[src/rtl/bus_transfer_engine.sv]
// bus_transfer_engine
//   Sequenced replacement for a combinational priority bus mux. A control
//   unit issues one transfer at a time (source index plus destination mask).
//   The engine drives BUS from the chosen source. On the next slow-clock
//   strobe it pulses the destination load enables, then reports completion
//   with a one-cycle XFER_DONE. Malformed requests set sticky error flags.
//   Completed transfers are counted.
//
// Ports
//   CLK, ARST_L       clock, asynchronous active-low reset
//   SLOW_CLOCK_STRB   one-cycle enable; the sequence only advances on it
//   SRC_DATA          flattened sources, source i at [i*DATA_W +: DATA_W]
//   XFER_REQ/SRC/DST  transfer request, source index, destination mask
//   CLR_ERR           clears ERR_SRC / ERR_DST on the next edge
//   XFER_BUSY         high while a transfer is driving the bus
//   XFER_DONE         one-cycle completion pulse
//   BUS               shared bus value
//   DST_LOAD          per-destination load enables (strobe-qualified)
//   ERR_SRC/ERR_DST   sticky: out-of-range source / empty destination mask
//   XFER_CNT          completed-transfer count, wraps on overflow
module bus_transfer_engine #(
  parameter int DATA_W   = 16,
  parameter int N_SRC    = 8,
  parameter int SRC_W    = 3,
  parameter int N_DST    = 8,
  parameter int HOLD_BUS = 0,
  parameter int CNT_W    = 8
) (
  input  logic                    CLK,
  input  logic                    ARST_L,
  input  logic                    SLOW_CLOCK_STRB,
  input  logic [N_SRC*DATA_W-1:0] SRC_DATA,
  input  logic                    XFER_REQ,
  input  logic [SRC_W-1:0]        XFER_SRC,
  input  logic [N_DST-1:0]        XFER_DST,
  input  logic                    CLR_ERR,
  output logic                    XFER_BUSY,
  output logic                    XFER_DONE,
  output logic [DATA_W-1:0]       BUS,
  output logic [N_DST-1:0]        DST_LOAD,
  output logic                    ERR_SRC,
  output logic                    ERR_DST,
  output logic [CNT_W-1:0]        XFER_CNT
);

  typedef enum logic [1:0] {
    ST_IDLE  = 2'd0,
    ST_DRIVE = 2'd1,
    ST_DONE  = 2'd2
  } state_t;

  // One extra bit so N_SRC == 2**SRC_W still compares correctly.
  localparam logic [SRC_W:0] N_SRC_L = (SRC_W + 1)'(N_SRC);

  state_t              state_q, state_d;
  logic [SRC_W-1:0]    src_q, src_d;
  logic [N_DST-1:0]    dst_q, dst_d;
  logic [DATA_W-1:0]   hold_q, hold_d;
  logic [CNT_W-1:0]    cnt_q, cnt_d;
  logic                err_src_q, err_src_d;
  logic                err_dst_q, err_dst_d;

  logic                set_err_src;
  logic                set_err_dst;
  logic                src_oob;
  logic                bus_drive;
  logic [DATA_W-1:0]   src_word;

  assign src_oob = ({1'b0, XFER_SRC} >= N_SRC_L);

  // Loop-based select keeps indices inside SRC_DATA even when
  // N_SRC < 2**SRC_W; src_q is only ever loaded with in-range values.
  always_comb begin
    src_word = '0;
    for (int i = 0; i < N_SRC; i++) begin
      if (src_q == SRC_W'(i)) src_word = SRC_DATA[i*DATA_W +: DATA_W];
    end
  end

  always_comb begin
    state_d     = state_q;
    src_d       = src_q;
    dst_d       = dst_q;
    hold_d      = hold_q;
    cnt_d       = cnt_q;
    set_err_src = 1'b0;
    set_err_dst = 1'b0;
    bus_drive   = 1'b0;
    XFER_BUSY   = 1'b0;
    XFER_DONE   = 1'b0;
    DST_LOAD    = '0;

    case (state_q)
      ST_IDLE: begin
        if (XFER_REQ && SLOW_CLOCK_STRB) begin
          // Source fault takes priority over an empty mask.
          if (src_oob) begin
            set_err_src = 1'b1;
          end else if (XFER_DST == '0) begin
            set_err_dst = 1'b1;
          end else begin
            src_d   = XFER_SRC;
            dst_d   = XFER_DST;
            state_d = ST_DRIVE;
          end
        end
      end
      ST_DRIVE: begin
        XFER_BUSY = 1'b1;
        bus_drive = 1'b1;
        if (SLOW_CLOCK_STRB) begin
          DST_LOAD = dst_q;
          hold_d   = src_word;
          cnt_d    = cnt_q + 1'b1;
          state_d  = ST_DONE;
        end
      end
      ST_DONE: begin
        XFER_DONE = 1'b1;
        state_d   = ST_IDLE;
      end
      default: state_d = ST_IDLE;
    endcase

    // Set beats clear when both happen in the same cycle.
    err_src_d = set_err_src | (err_src_q & ~CLR_ERR);
    err_dst_d = set_err_dst | (err_dst_q & ~CLR_ERR);
  end

  always_ff @(posedge CLK or negedge ARST_L) begin
    if (!ARST_L) begin
      state_q   <= ST_IDLE;
      src_q     <= '0;
      dst_q     <= '0;
      hold_q    <= '0;
      cnt_q     <= '0;
      err_src_q <= 1'b0;
      err_dst_q <= 1'b0;
    end else begin
      state_q   <= state_d;
      src_q     <= src_d;
      dst_q     <= dst_d;
      hold_q    <= hold_d;
      cnt_q     <= cnt_d;
      err_src_q <= err_src_d;
      err_dst_q <= err_dst_d;
    end
  end

  assign BUS      = bus_drive ? src_word : ((HOLD_BUS != 0) ? hold_q : '0);
  assign ERR_SRC  = err_src_q;
  assign ERR_DST  = err_dst_q;
  assign XFER_CNT = cnt_q;

endmodule

[config.mk]
export PLATFORM = asap7
export DESIGN_NAME = bus_transfer_engine
export DESIGN_NICKNAME = d
export VERILOG_FILES = /design/src/rtl/bus_transfer_engine.sv
export SDC_FILE = /design/constraint.sdc
export NUM_CORES = 1
export LEC_CHECK = 0
export BUFFER_PORTS_ARGS = -buffer_cell BUFx2_ASAP7_75t_R
export CAP_MARGIN = 20
export CORE_MARGIN = 1.2
export CORE_UTILIZATION = 44
export CORNER = WC
export CTS_CLUSTER_SIZE = 14
export DETAILED_ROUTE_END_ITERATION = 10
export GPL_TIMING_DRIVEN = 0
export HOLD_SLACK_MARGIN = 10.0
export MAX_ROUTING_LAYER = M5
export PLACE_DENSITY_LB_ADDON = 0.2
export SETUP_SLACK_MARGIN = 10.0
export SYNTH_ARGS = -nofsm -noshare
export SYNTH_HDL_FRONTEND = slang
export SYNTH_SLANG_ARGS = --single-unit
[constraint.sdc]
# times in ps, capacitances in fF
create_clock -name CLK -period 580 [get_ports CLK]
set_clock_uncertainty 15 [all_clocks]
set_input_delay 174 -clock CLK [delete_from_list [all_inputs] [get_ports CLK]]
set_output_delay 174 -clock CLK [all_outputs]
set_load 1 [all_outputs]
# After elaboration in Yosys (flattened, before gate mapping)
# Cells that the tools add are included.
# op_classes
mux	20
reduce_logical	7
n_eq_ne	12
n_bitwise	5
n_addsub	1
# op_table
cell	count
16-bit 2-to-1 mux	9
8-bit 2-to-1 mux	2
3-bit equality test, second input constant	4
8-bit by 1-bit adder with 8-bit output, second input constant	1
8-bit logical NOT	1
3-bit by 2-bit equality test with 1-bit output, second input constant	2
2-bit 2-to-1 mux	3
2-bit inequality test, second input constant	3
3-bit AND reduction	2
1-bit 2-to-1 mux	5
2-bit one-hot mux with 2 select lines	1
3-bit by 1-bit equality test with 1-bit output, second input constant	1
3-bit logical NOT	1
1-bit bitwise AND	2
2-bit by 1-bit equality test with 1-bit output, second input constant	1
2-bit equality test, second input constant	1
2-bit logical NOT	1
1-bit inverter	2
2-bit AND reduction	1
1-bit logical AND	1
1-bit bitwise OR	1
# word_totals
regBits	23
input_bits	144
output_inout_bits	36
word_cells	51

# Logic depth before layout (Yosys ltp)
# Gate-level depths: netlist (run 1).
# depth
ltp_word	10
mapped_depth	6
mapped_depth_nobuf	4

# Least setup slack after synthesis (run 1)
# OpenSTA, ideal clock, no wires.
# synth_timing
path_type	register to output
start	register src_q[2]
end	output port BUS[0]
path_buffers	1
setup_slack_ps	49.1
t_arrival_ps	341.9
required_ps	391.0
path_stages_with_launch	6
path_cell_list	DFFASRHQNx1 -> BUFx6f -> AND2x2 -> AO21x1 -> AO222x2 -> OA21x2
# synth_between
elab_chain_cells	10
elab_cells_between_ends	17
classes_between	eq/ne (7); mux (9); reduce/logical (1)
# synth_lines
item	line	text
start: declaration	56	logic [SRC_W-1:0] src_q, src_d;
start signal: assignment	141	src_q <= src_d;
3-bit logical NOT	76	if (src_q == SRC_W'(i)) src_word = SRC_DATA[i*DATA_W +: DATA_W];
16-bit 2-to-1 mux (7 in series)	76	
16-bit 2-to-1 mux *	76	
16-bit 2-to-1 mux *	150	assign BUS = bus_drive ? src_word : ((HOLD_BUS != 0) ? hold_q : '0);
end: declaration	39	output logic [DATA_W-1:0] BUS,
# Every way passes the cells marked *; elsewhere a longest branch is shown, timed or not.

# Worst setup path after layout (run 1)
# layout_timing
start	register src_q[1]
end	output port BUS[14]
# Same word-level chain as after synthesis.

==> results of run 1 <==
[critical path: cells and delay by family (launching register included)]
| kind | cells | cell delay, ps |
|---|---|---|
| AOI/OAI and AO/OA | 2 | 63 |
| buffers and inverters | 3 | 114 |
| DFF | 1 | 130 |
| and+or+nand+nor | 1 | 74 |
[flip-flops by register name, indices dropped and copies added (netlist names)]
name,cells
dst_q,8
XFER_CNT,8
src_q,3
state_q,2
ERR_SRC,1
ERR_DST,1
[final cells by class]
class,count,area share (%)
multi-input cells,204,42.1
flip-flops and latches,23,17.0
inverters,19,1.74
plain buffers,19,4.21
tie cells,23,1.96
well taps,62,3.53
clock buffers,4,0.569
repair buffers,195,28.9
[how the worst max path moves through the flow]
stage / cells past startpoint / slack [ps] / endpoint / from
global route: 6 / -79 / BUS[14] / src_q[1]
CTS: 6 / -64 / BUS[14] / src_q[1]
detailed placement: 5 / -2 / BUS[1] / src_q[2]
finish: 6 / -62 / BUS[14] / src_q[1]
floorplan: 5 / 49 / BUS[0] / src_q[2]
global placement: 5 / -1 / BUS[4] / src_q[2]
[logic make-up after synthesis]
group                     share of synthesized area [%]
other                                             0.133
AOI/OAI and AO/OA                                  42.9
buffers and inverters                              7.99
xor gates and xnor gates                           2.98
and+or+nand+nor                                    19.4
DFF                                                26.6
[stage by stage]
stage | instance area (um^2) | setup slack (ps) | cells | power [mW] | utilization [%]
after floorplan | 33.8 | 49.1 | 288 | 0.162 | -
after global placement | 48.7 | -1.28 | 529 | 0.197 | 67.7
after detailed placement | 48.7 | -2.28 | 529 | 0.199 | 67.7
after CTS | 50.5 | -64.3 | 541 | 0.225 | 70.2
after global routing | 51.2 | -79.2 | 549 | 0.237 | 71.3
final | 51.2 | -62.2 | 549 | 0.227 | 71.3
[per-layer routing]
metal  vias to the layer above  track usage (%)  routed length, um  part of all wire (%)
M3                         311             19.3                479                    42
M2                        1794             24.5                433                    38
M1                        1383                -                  -                     -
M5                           0             7.01                118                    10
M4                          91             2.39                104                   9.2
M6                           0                -                  0                     0
M7                           -                -                  0                     0
[power breakdown]
group / switching [mW] / internal (mW) / total, mW
logic: 0.0640 / 0.0953 / 0.160
registers: 0.00774 / 0.0435 / 0.0513
clock network: 0.0106 / 0.00548 / 0.0161
total: 0.0823 / 0.144 / 0.227
[timing repair]
item,CTS,global route
gates resized for setup,34,7
setup endpoints to repair,25,24
hold endpoints to repair,0,0
cloned,2,2
pin swaps,19,2
setup buffers,6,6
[Yosys cell counts, drive strengths merged]
library cell and n:
AND2 32, AND3 2, AND4 1, AO21 42
AO22 1, AO221 1, AO222 10, AO32 12
BUF 19, DFFASRHQN 23, INV 19, NAND2 11
NOR2 12, OA21 54, OA31 5, OAI21 2
OAI22 1, OR2 4, OR3 4, OR4 4
TIEHI 1, XNOR2 6
==> results.txt, run 1 <==
Slew HR -> 52.8%
register area -> 8.72 um^2
Leakage -> 643 nW
layout net count -> 632
DRT iter0 DRCs -> 52
H-Tree Level Count -> 1
worst-path cell chain -> BUFx6f, OR3x2, BUFx6f, OA21x2, OA21x2, BUFx3
Synth Instances -> 266
Reg-to-Reg Start -> state_q[0]
filler cell count -> 433
max-slew violation count -> 0
Initial Util -> 45.7%
pin count of the biggest net entering global routing -> 24
critical path type -> flop to primary output
Tot GR Track Use -> 14.0%
Mapped Avg Cell Area -> 0.123 um^2
clk root buf -> BUFx2
Mapped Area -> 32.8 um^2
CTS Buf Count -> 3
row count -> 31
Area Growth Syn to Fin -> 56.0%
Distinct cells, synth -> 31
I/O Buffers -> 179
IO Pins -> 180
layout cell share with drive strength beyond 1 -> 69.0%
critical path's slowest cell -> DFFASRHQNx1
Die Y-Extent -> 11.0 um
Synth Warn # -> 1
post-synthesis sequential area ratio -> 26.6%
Final ANT Viol Nets -> 0
placer congestion estimate -> 0.610
Max stage delay on crit path -> 130 ps
failing checks -> negative setup slack
WL final -> 1.14 mm
Synth top area share -> 26.6%
multi-input combinational cell area -> 21.6 um^2
routed vias -> 3,579
Hold EP -> ERR_DST
commonest non-fill, non-tap cell in the layout -> BUFx2
clk sink count -> 23
CP Max Fanout -> 8
minimum clock period -> 642 ps
R2R Setup Slk -> 166 ps
R2R Path End -> dst_q[6]
Worst-path clk slew -> 57 ps
RSZ-0062 raised after global routing -> yes
Slew @ Worst Pin -> 151 ps
Overflow after GRT -> 0
Hold WC Path Type -> flop to flop
run status -> finished, violations left
TritonCTS clock tree -> built
Worst EP arrival -> 453 ps
maximum clock rate -> 1560 MHz
DRT Pass-1 Iters -> 4
path depth of the worst reg2reg path -> 7
hold wc startpoint -> ERR_DST
Startpoint Class -> flop
Final HPWL DP -> 919 um
die area -> 122 um^2
Post-CTS Hold Fix Bufs -> 0
post-route setup slack -> -62.2 ps
Worst Setup End Kind -> primary output
Core Area -> 71.9 um^2
first-pass GRT wire length -> 1.71 mm
Clock Latency Late Sink -> 71 ps
top post-synthesis cells by area -> DFFASRHQNx1, OA21x2, AO21x1
Final Hold Viols -> 0
Yosys top cell by area -> DFFASRHQNx1
Final period util -> 111%
commonest non-fill, non-tap cells in the layout -> BUFx2, OA21x2, AO21x1, AND2x2, BUFx3
DRC viols -> 0
Hold Path Stages -> 1
Setup TNS -> -876 ps
chip width -> 11.0 um
final hold slack -> 69.5 ps
average wire per standard cell -> 2.07 um
Setup Viol. Count Final -> 16
max-cap violations -> 0
Vias per Instance -> 6.52
Yosys reg bits -> 23
Pwr Density -> 4440 nW/um^2
number of diodes -> 0
Critical Path RT -> 391 ps
vias in the first global route -> 3,445
worst vdd ir -> 1.28 mV
clk buf depth -> 2
(Power assumes the default switching activity.)
==> inputs of run 2 (changes only) <==
--- a/config.mk
+++ b/config.mk
@@ -7,9 +7,11 @@
 export LEC_CHECK = 0
 export BUFFER_PORTS_ARGS = -buffer_cell BUFx2_ASAP7_75t_R
 export CAP_MARGIN = 20
+export CORE_ASPECT_RATIO = 1.25
 export CORE_MARGIN = 1.2
 export CORE_UTILIZATION = 44
 export CORNER = WC
+export CTS_BUF_LIST = BUFx4_ASAP7_75t_R BUFx8_ASAP7_75t_R BUFx16f_ASAP7_75t_R
 export CTS_CLUSTER_SIZE = 14
 export DETAILED_ROUTE_END_ITERATION = 10
 export GPL_TIMING_DRIVEN = 0
==> run 2 against run 1 <==
Effect of this change: the flow still finishes with violations (negative setup slack); global-route usage is 0.32 points lower; power increased by 5.3%; die area increased by 0.22%; setup slack better by 4.1 ps; critical endpoint is now BUS[12]; highest routed layer unchanged; final area rose by 3.4%; non-clock buffer count grew 4; largest power group unchanged.
==> results.txt, run 2 (same netlist as run 1, synthesis figures left out) <==
CTS Buf Count -> 3
M4 routed WL -> 135 um
Max stage delay on crit path -> 125 ps
DRT Pass-1 Iters -> 3
Pwr Density -> 4510 nW/um^2
Clock Latency Late Sink -> 75 ps
routed vias -> 3,586
run status -> finished, violations left
DRC viols -> 0
Final HPWL DP -> 913 um
Hold Path Stages -> 1
M2 Wirelength -> 377 um
Die Y-Extent -> 12.1 um
Final ANT Viol Nets -> 0
max-slew violation count -> 0
clk root buf -> BUFx4
Slew HR -> 52.1%
Final Hold Viols -> 0
Post-CTS Hold Fix Bufs -> 0
IO Pins -> 180
CP Max Fanout -> 5
clk sink count -> 23
Finished Core Util -> 73.1%
TritonCTS clock tree -> built
post-route setup slack -> -58.1 ps
Worst-path clk slew -> 36 ps
failing checks -> negative setup slack
H-Tree Level Count -> 1
Reg-to-Reg Start -> state_q[0]
final hold slack -> 67.8 ps
commonest non-fill, non-tap cells in the layout -> BUFx2, OA21x2, AO21x1, BUFx3, AND2x2
Pwr Total -> 239 uW
commonest non-fill, non-tap cell in the layout -> BUFx2
Initial Util -> 45.3%
hold wc startpoint -> ERR_SRC
Leakage -> 679 nW
Overflow after GRT -> 0
Crit path top cell by count -> BUFx6f
RSZ-0062 raised after global routing -> yes
R2R Path End -> XFER_CNT[7]
dpl cells -> 537
I/O Buffers -> 179
Worst EP arrival -> 449 ps
path depth of the worst reg2reg path -> 7
minimum clock period -> 638 ps
clk buf depth -> 2
worst-path cell chain -> BUFx6f, OR3x2, BUFx6f, OA21x2, OA31x2, BUFx3
number of diodes -> 0
max-cap violations -> 0
Hold EP -> ERR_SRC
placer congestion estimate -> 0.628
Vias per Instance -> 6.39
CP startpoint -> src_q[1]
critical path's slowest cell -> DFFASRHQNx1
Area Growth Syn to Fin -> 61.4%
pin count of the biggest net entering global routing -> 24
WL final -> 1.13 mm
Slew @ Worst Pin -> 153 ps
Setup TNS -> -879 ps
Core Area -> 72.5 um^2
chip width -> 10.1 um
maximum clock rate -> 1570 MHz
Tot GR Track Use -> 13.7%
Final period util -> 110%
Top delay family on crit path -> flip-flops
row count -> 35
Bufs and invs on worst path -> 3
M3 wire length -> 484 um
critical path type -> flop to primary output
worst vdd ir -> 1.07 mV
first-pass GRT wire length -> 1.68 mm
vias in the first global route -> 3,509
Hold WC Path Type -> flop to flop
DRT iter0 DRCs -> 53
Critical Path RT -> 391 ps
final non-filler cell total -> 561
placed inst area -> 48.9 um^2
Startpoint Class -> flop
Setup Viol. Count Final -> 16
layout net count -> 636
average wire per standard cell -> 2.02 um
layout cell share with drive strength beyond 1 -> 70.7%
Worst Setup End Kind -> primary output
pre-CTS setup slack -> -0.319 ps
die area -> 122 um^2
R2R Setup Slk -> 147 ps
Final Instance Area -> 53.0 um^2
## run 2: worst max-delay path by stage
stage	cells after the start	slack, ps	endpoint
6_report	6	-58	BUS[12]
4_1_cts	6	-60	BUS[12]
3_5_place_dp	5	-0.3	BUS[1]
2_1_floorplan	5	49	BUS[0]
5_1_grt	6	-71	BUS[12]
3_3_place_gp	5	1	BUS[1]
## run 2: metal layers
layer | up-vias | share of wire, % | GRT usage, %
M7 | - | 0 | -
M6 | 0 | 0 | -
M5 | 0 | 12 | 7.70
M4 | 90 | 12 | 2.88
M3 | 294 | 43 | 19.2
M2 | 1811 | 33 | 22.0
M1 | 1391 | - | -
## run 2: final cells by class
| cell class | instances | area (um^2) |
|---|---|---|
| Inverter | 19 | 0.889 |
| Timing Repair Buffer | 199 | 15.6 |
| Clock buffer | 4 | 0.408 |
| Tie cell | 23 | 1.01 |
| Tap cell | 70 | 2.04 |
| Buffer | 19 | 2.25 |
| Fill cell | 438 | 19.5 |
| Sequential cell | 23 | 8.72 |
| Multi-Input combinational cell | 204 | 22.1 |
## run 2: repair_timing
item | CTS | global route
cloned | 2 | 1
pin swaps | 8 | 12
setup buffers | 9 | 9
endpoints found under the setup margin | 25 | 24
resized for setup | 28 | 35
## run 2: power breakdown
part           total (mW)  internal (mW)  switching [mW]
Combinational       0.166         0.0997          0.0656
Clock              0.0204        0.00972          0.0107
Sequential         0.0530         0.0436         0.00934
Total               0.239          0.153          0.0856
==> inputs of run 3 (changes only) <==
--- a/config.mk
+++ b/config.mk
@@ -5,11 +5,12 @@
 export SDC_FILE = /design/constraint.sdc
 export NUM_CORES = 1
 export LEC_CHECK = 0
+export ABC_AREA = 1
 export BUFFER_PORTS_ARGS = -buffer_cell BUFx2_ASAP7_75t_R
 export CAP_MARGIN = 20
 export CORE_ASPECT_RATIO = 1.25
 export CORE_MARGIN = 1.2
-export CORE_UTILIZATION = 44
+export CORE_UTILIZATION = 45
 export CORNER = WC
 export CTS_BUF_LIST = BUFx4_ASAP7_75t_R BUFx8_ASAP7_75t_R BUFx16f_ASAP7_75t_R
 export CTS_CLUSTER_SIZE = 14
@@ -17,7 +18,7 @@
 export GPL_TIMING_DRIVEN = 0
 export HOLD_SLACK_MARGIN = 10.0
 export MAX_ROUTING_LAYER = M5
-export PLACE_DENSITY_LB_ADDON = 0.2
+export PLACE_DENSITY = 0.89
 export SETUP_SLACK_MARGIN = 10.0
 export SYNTH_ARGS = -nofsm -noshare
 export SYNTH_HDL_FRONTEND = slang
==> run 3 against run 2 <==
Effect of this change: die area increased by 3.6%; clock power decreased by 2%; global-route usage increased by 1.6 points; largest cell class unchanged; sequential cell count unchanged; fmax increased by 0.86%; synthesized area increased by 7.0%; register-to-register slack improved by 45 ps; worst hold slack got worse by 1.4 ps; the run still ends with negative setup slack unresolved.
==> results.txt, run 3 <==
Worst-path clk slew -> 39 ps
post-route setup slack -> -52.7 ps
Yosys top cell by area -> DFFASRHQNx1
combinational family with the most area after synthesis -> compound AO/OA/AOI/OAI gates
layout cell share with drive strength beyond 1 -> 51.3%
failing checks -> negative setup slack
Tot GR Track Use -> 15.3%
clk root buf -> BUFx4
commonest non-fill, non-tap cell in the layout -> BUFx2
DRT Pass-1 Iters -> 4
register area -> 8.72 um^2
ys async rst share -> 100%
simple-gate area share of the yosys netlist -> 22.5%
chip width -> 10.3 um
I/O Buffers -> 179
vias in the first global route -> 3,696
Bufs and invs on worst path -> 4
Startpoint Class -> flop
Synth top area share -> 24.8%
Synth Warn # -> 1
RSZ-0062 raised after global routing -> yes
commonest non-fill, non-tap cells in the layout -> BUFx2, AOI22x1, INVx1, AOI21x1, NOR2x1
Mapped Area -> 35.1 um^2
Yosys reg bits -> 23
worst-path cell chain -> INVx2, AND3x1, BUFx6f, BUFx6f, AOI22x1, AND3x1, AOI21x1, BUFx3
Pwr Total -> 228 uW
critical path's slowest cell -> DFFASRHQNx1
max-cap violations -> 0
XOR/XNOR Fraction of Synth Area -> 2.28%
Area Growth Syn to Fin -> 57.2%
Core Area -> 76.1 um^2
clk buf depth -> 2
number of diodes -> 0
Clock Latency Late Sink -> 77 ps
Final Hold Viols -> 0
clk sink count -> 23
Pwr Density -> 4140 nW/um^2
Finished Core Util -> 72.6%
IO Pins -> 180
multi-input combinational cell area -> 22.2 um^2
CTS Buf Count -> 3
dominant synthesized flop cell -> DFFASRHQNx1
post-synthesis adder-cell area fraction -> 0%
Synth Instances -> 265
Slew @ Worst Pin -> 154 ps
Die Y-Extent -> 12.3 um
layout net count -> 634
Initial Util -> 46.1%
Final ANT Viol Nets -> 0
most frequent cell after synthesis -> AOI22x1
Final Instance Area -> 55.2 um^2
Final HPWL DP -> 1.01 mm
Slew HR -> 52.0%
dpl cells -> 538
Setup TNS -> -790 ps
final non-filler cell total -> 561
worst vdd ir -> 1.07 mV
H-Tree Level Count -> 1
DRC viols -> 0
Max stage delay on crit path -> 125 ps
critical path type -> flop to primary output
Final period util -> 109%
Mapped Avg Cell Area -> 0.133 um^2
die area -> 126 um^2
filler cell count -> 367
TritonCTS clock tree -> built
average wire per standard cell -> 2.21 um
run status -> finished, violations left
Worst EP arrival -> 444 ps
Hold WC Path Type -> flop to flop
Vias per Instance -> 6.47
Critical Path RT -> 391 ps
max-slew violation count -> 0
post-synthesis sequential area ratio -> 24.8%
pin count of the biggest net entering global routing -> 24
Distinct cells, synth -> 30
first-pass GRT wire length -> 1.91 mm
Top delay family on crit path -> buffers and inverters
row count -> 36
top post-synthesis cells by area -> DFFASRHQNx1, AOI22x1, AOI221x1
Setup Viol. Count Final -> 16
maximum clock rate -> 1580 MHz
CP Max Fanout -> 6
Leakage -> 715 nW
Synth top cells by count -> AOI22x1, INVx1, AND3x1, AOI21x1, NOR2x1
Overflow after GRT -> 0
placed inst area -> 51.2 um^2
minimum clock period -> 633 ps
WL final -> 1.24 mm
Worst Setup End Kind -> primary output
Compound-Gate Fraction of Synth Area -> 37.9%
DRT iter0 DRCs -> 65
placer congestion estimate -> 0.661
routed vias -> 3,632
## run 3: cell types whose count changed in the layout (fill, tap and decap cells not counted), moves of 9 or more
cell	delta
AND2x2	-29
AND3x1	+20
AO21x1	-22
AO222x2	-10
AO32x1	-12
AOI21x1	+24
AOI221x1	+16
AOI22x1	+32
BUFx3	-11
INVx1	+13
NOR2x1	+22
NOR2x2	-9
OA21x2	-52
## run 3: through the flow
| step | hold slack (ps) | worst slack, ps |
|---|---|---|
| 3_3_place_gp | 66.8 | 25.0 |
| 3_5_place_dp | 67.5 | 17.9 |
| 5_1_grt | 72.4 | -66.6 |
| 6_report | 66.4 | -52.7 |
| 4_1_cts | 67.1 | -49.6 |
| 2_1_floorplan | 62.5 | 76.4 |
## run 3: power by group
group	switching, mW	total, mW	internal (mW)
registers	0.0104	0.0557	0.0452
clock network	0.0119	0.0200	0.00804
logic	0.0733	0.153	0.0788
## run 3: repair_timing
item | CTS | global route
hold buffers | 0 | 0
pin swaps | 13 | 11
endpoints found under the setup margin | 24 | 24
gates resized for setup | 39 | 7
gates cloned | 3 | 0
setup buffers | 15 | 1
## run 3: worst paths after layout
kind / cells past startpoint / start / endpoint / slack [ps]
worst max register to register: 5 / state_q[0] / dst_q[2] / 192
worst max-delay path: 8 / src_q[0] / BUS[1] / -53
worst min-delay path: 1 / ERR_SRC / ERR_SRC / 66
worst min register to register: 1 / ERR_SRC / ERR_SRC / 66
min in group asynchronous: 1 / ARST_L / src_q[2] / 98
max in group asynchronous: 1 / ARST_L / dst_q[2] / 415
## run 3: layout make-up
type	instances	share of cell area [%]
plain buffers	20	6.26
clock buffers	3	0.554
clock inverters	1	0.158
inverters	38	3.30
multi-input cells	183	40.1
flip-flops and latches	23	15.8
well taps	72	3.80
tie cells	23	1.82
repair buffers	198	28.2
## run 3: cells by family after synthesis
group / count (synthesis)
other: 1
AOI/OAI and AO/OA: 99
xor gates and xnor gates: 5
DFF: 23
buffers and inverters: 58
and+or+nand+nor: 79
## run 3: worst reg2reg max path, stage by stage, from the launching register on
cell and delay (ps):
DFFASRHQNx1 108, BUFx2 50, AND4x2 71, NAND2x2 49, BUFx12f 47, AOI21x1 20
## run 3: layer usage
layer	global-route usage, %	vias up	wire, um
M3	24.6	336	577
M4	5.31	65	172
M2	23.5	1877	408
M7	-	-	0
M5	3.81	0	80
M1	-	1354	-
M6	-	0	0
